==> config.mk <==
export PLATFORM = asap7
export DESIGN_NAME = demux_stream
export DESIGN_NICKNAME = d
export VERILOG_FILES = /design/src/rtl/demux_stream.sv
export SDC_FILE = /design/constraint.sdc
export NUM_CORES = 1
export LEC_CHECK = 0
export BUFFER_PORTS_ARGS = -buffer_cell BUFx2_ASAP7_75t_R
export CAP_MARGIN = 15
export CORE_MARGIN = 1
export CORE_UTILIZATION = 45
export CORNER = WC
export CTS_BUF_LIST = BUFx8_ASAP7_75t_R
export CTS_CLUSTER_SIZE = 20
export DETAILED_ROUTE_END_ITERATION = 16
export GPL_ROUTABILITY_DRIVEN = 0
export PLACE_DENSITY = 0.7
export SETUP_SLACK_MARGIN = 5.0
export SKIP_LAST_GASP = 1
export SYNTH_ARGS = -nofsm -noshare
export SYNTH_HDL_FRONTEND = slang
export SYNTH_SLANG_ARGS = --single-unit
==> constraint.sdc <==
# times in ps, capacitances in fF
create_clock -name clock -period 1080 [get_ports clock]
set_clock_uncertainty 10 [all_clocks]
set_input_delay 108 -clock clock [delete_from_list [all_inputs] [get_ports clock]]
set_output_delay 108 -clock clock [all_outputs]
set_load 5 [all_outputs]
==> src/rtl/demux_stream.sv <==
// demux_stream
//   Registered 1-to-CHANNELS stream demultiplexer with valid/ready handshakes.
//   Each input word goes either to the channel selected by in_key or, when
//   in_broadcast is set, to every channel at once. Each output channel has a
//   single-entry register. There is no input buffering.
//
// Ports
//   clock          rising-edge clock
//   reset          asynchronous, active-high reset
//   enable         gates acceptance of new input words; output slots still drain
//   in_data        input word
//   in_key         destination channel index (ignored on broadcast)
//   in_broadcast   deliver the word to every channel
//   in_valid       producer offers a word
//   in_ready       word is accepted this cycle (combinational, independent of in_valid)
//   out_data       channel i word at [i*DATA_WIDTH +: DATA_WIDTH]
//   out_valid      channel i holds a word
//   out_ready      consumer i takes its word
//   accepted_count number of accepted input transfers, wraps around
module demux_stream #(
    parameter int DATA_WIDTH  = 8,
    parameter int SEL_WIDTH   = 3,
    parameter int COUNT_WIDTH = 16,
    parameter int CHANNELS    = 2**SEL_WIDTH
) (
    input  logic                           clock,
    input  logic                           reset,
    input  logic                           enable,
    input  logic [DATA_WIDTH-1:0]          in_data,
    input  logic [SEL_WIDTH-1:0]           in_key,
    input  logic                           in_broadcast,
    input  logic                           in_valid,
    output logic                           in_ready,
    output logic [CHANNELS*DATA_WIDTH-1:0] out_data,
    output logic [CHANNELS-1:0]            out_valid,
    input  logic [CHANNELS-1:0]            out_ready,
    output logic [COUNT_WIDTH-1:0]         accepted_count
);

    logic [CHANNELS-1:0] free;
    logic [CHANNELS-1:0] load;
    logic                accept;

    // A full slot being drained this cycle can take a new word in the same
    // cycle, so each channel sustains one word per clock.
    assign free = ~out_valid | out_ready;

    always_comb begin
        in_ready = 1'b0;
        if (!reset && enable) begin
            if (in_broadcast)
                in_ready = &free;
            else
                in_ready = free[in_key];
        end
    end

    assign accept = in_valid && in_ready;

    always_comb begin
        load = '0;
        for (int i = 0; i < CHANNELS; i++)
            load[i] = accept && (in_broadcast || (in_key == SEL_WIDTH'(i)));
    end

    // Reload takes priority over drain so a simultaneous drain and reload
    // keeps the slot full with the new word.
    always_ff @(posedge clock or posedge reset) begin
        if (reset) begin
            out_valid      <= '0;
            out_data       <= '0;
            accepted_count <= '0;
        end else begin
            for (int i = 0; i < CHANNELS; i++) begin
                if (load[i]) begin
                    out_valid[i]                          <= 1'b1;
                    out_data[i*DATA_WIDTH +: DATA_WIDTH] <= in_data;
                end else if (out_ready[i]) begin
                    out_valid[i] <= 1'b0;
                end
            end
            if (accept)
                accepted_count <= accepted_count + COUNT_WIDTH'(1);
        end
    end

endmodule
==> results of run 1 <==
[final cells by class]
type	instances	area, um^2
Clock buffer	9	1.57
Clock inverter	7	0.569
Fill cell	758	58.6
Inverter	95	4.20
Multi-Input combinational cell	226	23.1
Sequential cell	88	33.4
Tap cell	86	2.51
Tie cell	88	3.85
Timing Repair Buffer	113	8.25
[per-layer routing]
layer  vias to the layer above  share of wire [%]
M1                        1626                  -
M2                        2415                 40
M3                         295                 44
M4                          63                 12
M5                           0                4.2
M6                           0                  0
M7                           -                  0
[final timing paths]
path                                    from                  to  slack, ps  cells after the start
setup / recovery                out_valid[4]            in_ready        437                      6
max in group asynchronous              reset        out_data[38]        802                      3
setup reg to reg           accepted_count[1]  accepted_count[15]        510                      6
hold reg to reg                 out_valid[3]        out_valid[3]         83                      1
min in group asynchronous              reset  accepted_count[14]         51                      2
hold / removal                  out_ready[4]        out_valid[4]         36                      2
[power by group]
part	switching, mW	internal, mW
combinational	0.0667	0.0485
sequential	0.0168	0.0978
clock	0.0273	0.0245
[kinds of logic (layout without fill, tap and decap cells)]
family | after synthesis | in the layout | share of synthesized area, %
XOR/XNOR | 13 | 13 | 3.36
other | 1 | 88 | 0.0701
AO/OA/AOI/OAI | 90 | 90 | 15.6
flip-flops | 88 | 88 | 53.4
buffers and inverters | 119 | 224 | 9.46
AND/OR/NAND/NOR | 123 | 123 | 18.1
[placed cells by master, fill, tap and decap left out]
cell type,count
BUFx2,112
INVx1,94
DFFASRHQNx1,88
TIEHIx1,88
NAND2x1,73
OA21x2,66
OR4x1,15
XNOR2x2,12
OAI21x1,10
BUFx8,9
OR2x2,7
OR3x1,7
AND3x1,6
NOR2x1,5
OA211x2,5
AO21x1,4
OR5x1,4
NOR3x1,3
INVx4,3
AND2x2,3
AO31x2,2
OA22x2,2
INVx5,2
INVx2,2
AOI21x1,1
XNOR2x1,1
INVx3,1
BUFx3,1
[synthesized netlist by cell type (all sizes together)]
library cell and instances:
OA21 66, AND3 6, OAI21 10, INV 95, OR2 7, AOI21 1
OA22 2, TIEHI 1, NAND2 73, AO21 4, DFFASRHQN 88, NOR3 3
OR3 7, XNOR2 13, OR5 4, AND2 3, OR4 15, OA211 5
AO31 2, NOR2 5, BUF 24
[worst max-delay path, stage by stage (launching register included)]
cell and delay, ps:
DFFASRHQNx1 114, OR3x1 54, OA211x2 57, NOR3x1 62, OR4x1 83, INVx1 28, BUFx2 47
[registers in the layout (all words and copies together) (netlist names)]
register	flops
out_valid	8
accepted_count	16
out_data	64
==> results.json, run 1 <==
{
  "clk_path_buf_depth": 2,
  "die_w_um": 13.8,
  "use_m3_pct": 14.3,
  "rsz0062_at_grt": "no",
  "hp-class": "in -> reg",
  "maxCapViolations": 0,
  "dp_slack_ps": 437,
  "netlist_instances": 434,
  "grt_pass1_wl_um": 2010,
  "tritoncts": "done",
  "routed_via_density": 6.18,
  "syn_area_um2": 62.4,
  "io_pins": 113,
  "fmax_mhz": 1560,
  "ys_seq_elements": 88,
  "setup_tns_ps": 0,
  "start_kind": "flip-flop",
  "setup_violations": 0,
  "critPathCaptureType": "output pin",
  "dpl_cell_area_um2": 75.3,
  "wl_m3_um": 574,
  "dieArea_um2": 190,
  "syn_avg_cell_area_um2": 0.144,
  "report.final.slew_viol_count": 0,
  "netlist.area_leader.share_pct": 53.4,
  "drive_gt1_share_pct": 36.3,
  "grtUsageTotal_pct": 8.41,
  "fp-row-count": 43,
  "utilization_pct": 56.9,
  "whs_ps": 36.1,
  "clk_latency_ps": 78,
  "worst-endpoint-arrival_ps": 525,
  "synth_warnings": 1,
  "core_um2": 136,
  "status": "completed",
  "cts_setup_buffers": 0,
  "busiest_layer": "M2",
  "htreeDepth": 3,
  "yosysSeqAreaShare_pct": 53.4,
  "p_leak_nw": 698,
  "placedCellCount": 696,
  "nNetsFinal": 645,
  "overflow": 0,
  "worstPathRequired_ps": 962,
  "portBuffers": 112,
  "wl_um": 1290,
  "first_pass_iters": 4,
  "cts_root_buffer": "BUFx8",
  "drc": 0,
  "vias": 4399,
  "cts_sinks": 88,
  "period_share_pct": 59.5,
  "grtUsagem2_pct": 20.8,
  "drtIter0Drc": 160,
  "clkSlewWorstSetupHoldPaths_ps": 26,
  "start_util_pct": 45.9,
  "wl_m2_um": 514,
  "max-slew-margin-rel_pct": 24.6,
  "wire_per_inst_um": 1.82,
  "cts_resized": 0,
  "diodes": 0,
  "synth_cell_types": 22,
  "cts_inserted_buffers": 9,
  "grt_pass1_vias": 4017,
  "hold_buffers": 0,
  "crit_fanout": 11,
  "hold_viol": 0,
  "powerDensity_mw_per_mm2": 3650,
  "final_cell_count_no_fill": 712,
  "die_h_um": 13.8,
  "synth_top_area_cell": "DFFASRHQNx1",
  "final_area_um2": 77.4,
  "final.setup.worst_slack_ps": 437,
  "drtAntennaViolNets": 0,
  "grt_start_max_net_pins": 47,
  "report.power.total_uw": 282,
  "syn_to_final_growth_pct": 24.0,
  "dpl.hpwl_um": 945,
  "yosys-top-cells-area": "DFFASRHQNx1, OA21x2, NAND2x1",
  "worst_pin_slew_ps": 241,
  "criticalPathCategory": "reg -> out",
  "period_needed_ps": 643,
  "ir_worst_vdd_mv": 1.58,
  "dr_wl_m4_um": 150,
  "grt_use_m4_pct": 3.09
}
Power figures use the tool's default switching activity.
==> inputs of run 2 (changes only) <==
--- a/config.mk
+++ b/config.mk
@@ -5,6 +5,7 @@
 export SDC_FILE = /design/constraint.sdc
 export NUM_CORES = 1
 export LEC_CHECK = 0
+export ABC_AREA = 1
 export BUFFER_PORTS_ARGS = -buffer_cell BUFx2_ASAP7_75t_R
 export CAP_MARGIN = 15
 export CORE_MARGIN = 1
@@ -14,7 +15,7 @@
 export CTS_CLUSTER_SIZE = 20
 export DETAILED_ROUTE_END_ITERATION = 16
 export GPL_ROUTABILITY_DRIVEN = 0
-export PLACE_DENSITY = 0.7
+export PLACE_DENSITY = 0.71
 export SETUP_SLACK_MARGIN = 5.0
 export SKIP_LAST_GASP = 1
 export SYNTH_ARGS = -nofsm -noshare
==> constraint.sdc (replaced) <==
# times in ps, capacitances in fF
create_clock -name clock -period 574 [get_ports clock]
set_clock_uncertainty 10 [all_clocks]
set_input_delay 57.4 -clock clock [delete_from_list [all_inputs] [get_ports clock]]
set_output_delay 57.4 -clock clock [all_outputs]
set_load 5 [all_outputs]
==> results.json, run 2 <==
{
  "clk_latency_ps": 79,
  "crit_fanout": 36,
  "whs_ps": 4.40,
  "reg2reg_from": "out_valid[7]",
  "syn_avg_cell_area_um2": 0.144,
  "htreeDepth": 3,
  "core_um2": 169,
  "crit_start": "out_valid[7]",
  "largest-register": "out_data",
  "wl_um": 1650,
  "grt_pass1_wl_um": 2630,
  "path_buf_inv": 1,
  "yosys-top-cells-count": "INVx1, DFFASRHQNx1, OAI21x1",
  "worst_pin_slew_ps": 244,
  "synth_top_area_cell": "DFFASRHQNx1",
  "clk_path_buf_depth": 2,
  "cts_inserted_buffers": 9,
  "grtUsageTotal_pct": 9.11,
  "path_common_cell": "OAI21x1",
  "routed_via_density": 6.45,
  "report.final.slew_viol_count": 0,
  "ys_seq_elements": 88,
  "setup_violations": 0,
  "hp-class": "in -> async",
  "period_share_pct": 88.7,
  "cts_root_buffer": "BUFx8",
  "largest_reg_flops": 64,
  "wire_per_inst_um": 1.96,
  "yosysSeqAreaShare_pct": 43.1,
  "start_util_pct": 45.7,
  "vias": 5422,
  "drtAntennaViolNets": 0,
  "p_leak_nw": 812,
  "netlist_instances": 539,
  "syn_to_final_growth_pct": 21.1,
  "final_cell_mix": "BUFx2, INVx1, OAI21x1, DFFASRHQNx1, TIEHIx1",
  "netlist.area_leader.share_pct": 43.1,
  "clkSlewWorstSetupHoldPaths_ps": 27,
  "worst-endpoint-arrival_ps": 547,
  "cp_slowest_cell": "DFFASRHQNx1",
  "diodes": 0,
  "final_area_um2": 93.8,
  "criticalPathCategory": "reg -> reg",
  "first_pass_iters": 4,
  "io_pins": 113,
  "setup_tns_ps": 0,
  "status": "completed",
  "drive_gt1_share_pct": 23.6,
  "top_regs": "out_data x64, accepted_count x16, out_valid x8",
  "drtIter0Drc": 127,
  "grt_start_max_net_pins": 51,
  "crit_family": "compound AO/OA/AOI/OAI gates",
  "nNetsFinal": 764,
  "final.setup.worst_slack_ps": 64.7,
  "layout_commonest_cell": "BUFx2",
  "worstPathRequired_ps": 611,
  "syn_area_um2": 77.4,
  "max-slew-margin-rel_pct": 23.9,
  "period_needed_ps": 509,
  "synth_warnings": 1,
  "overflow": 0,
  "grt_pass1_vias": 5114,
  "synth_most_common_cell": "INVx1",
  "cts_setup_buffers": 0,
  "tritoncts": "done",
  "dpl.hpwl_um": 1230,
  "cts_sinks": 88,
  "fp-row-count": 48,
  "die_h_um": 15.1,
  "yosys-top-cells-area": "DFFASRHQNx1, NAND3x1, OAI21x1",
  "cp_cell_sequence": "OAI21x1 > AOI21x1 > OAI21x1 > NAND3x1 > NAND3x1 > BUFx3 > OAI21x1 > NAND2x1",
  "dieArea_um2": 228,
  "num-fill-cells": 897,
  "utilization_pct": 55.4,
  "hold_viol": 0,
  "start_kind": "flip-flop",
  "rsz0062_at_grt": "no",
  "dpl_cell_area_um2": 91.0,
  "maxCapViolations": 0,
  "powerDensity_mw_per_mm2": 5630,
  "critPathCaptureType": "flip-flop",
  "portBuffers": 112,
  "dp_slack_ps": 66.8,
  "fmax_mhz": 1960,
  "synth_flop_cell": "DFFASRHQNx1",
  "ir_worst_vdd_mv": 1.50,
  "critical_path.max_stage_delay_ps": 122,
  "drc": 0,
  "synth_cell_types": 21,
  "die_w_um": 15.1,
  "synthArstFlopShare_pct": 100
}
-- run 2: changes by cell type after synthesis, moves of 7 or more --
| cell | change |
|---|---|
| OR4x1 | -15 |
| NOR2x1 | +10 |
| BUFx3 | +7 |
| NAND2x1 | +10 |
| NAND3x1 | +67 |
| OAI21x1 | +78 |
| INVx1 | +9 |
| OR2x2 | -7 |
| XNOR2x2 | -11 |
| XOR2x2 | +13 |
| OA21x2 | -66 |
| OAI22x1 | +12 |
-- run 2: stage by stage --
stage,instances,power (mW)
floorplan,626,0.372
global placement,816,0.428
finish,841,0.528
global route,841,0.548
detailed placement,816,0.431
CTS,841,0.532
-- run 2: worst register-to-register path: stages, from the launching register on --
cell,delay (ps)
DFFASRHQNx1,122
OAI21x1,36
AOI21x1,24
OAI21x1,32
NAND3x1,26
NAND3x1,35
BUFx3,109
OAI21x1,53
NAND2x1,30
-- run 2: what timing repair did --
item | 4_1_cts | 5_1_grt
hold buffers | 9 | 0
hold endpoints to repair | 14 | 0
gates resized for setup | 0 | 0
setup endpoints to repair | 0 | 0
-- run 2: path summary, 6_finish.rpt --
| path | end | slack [ps] | cells past startpoint |
|---|---|---|---|
| max | out_data[26] | 65 | 8 |
| min | out_data[40] | 4 | 3 |
| max reg2reg | out_data[26] | 65 | 8 |
| min reg2reg | out_data[41] | 86 | 3 |
| max in group asynchronous | accepted_count[13] | 392 | 4 |
| min in group clock | out_valid[3] | 7 | 3 |
-- run 2: cells by family (layout without fill, tap and decap cells) --
family	after synthesis	in the layout	share of synthesized area, %
DFF	88	88	43.1
xor gates and xnor gates	14	14	2.90
other	1	88	0.0565
buffers and inverters	141	260	9.76
and+or+nand+nor	180	180	26.7
AOI/OAI and AO/OA	115	115	17.5
-- run 2: report_power, final --
part	total, mW	leakage, nW	internal (mW)	switching [mW]
Clock	0.100	38.9	0.0464	0.0539
Sequential	0.181	190	0.166	0.0149
Combinational	0.246	583	0.0791	0.167
-- run 2: final cells by class --
cell class | count | area [um^2] | area share [%]
clock buffers | 9 | 1.57 | 1.68
clock inverters | 7 | 0.583 | 0.622
inverters | 105 | 4.68 | 4.99
multi-input cells | 309 | 36.5 | 38.9
flip-flops and latches | 88 | 33.4 | 35.6
well taps | 96 | 2.80 | 2.99
tie cells | 88 | 3.85 | 4.11
repair buffers | 139 | 10.5 | 11.1
-- run 2: layer usage --
metal	share of wire (%)	up-vias	wire (um)	global-route usage [%]
M7	0	-	0	0
M6	0	0	0	0
M1	-	1995	-	-
M3	50	307	832	18.2
M5	4.1	0	68	3.17
M4	8.8	80	146	2.41
M2	37	3040	603	20.7
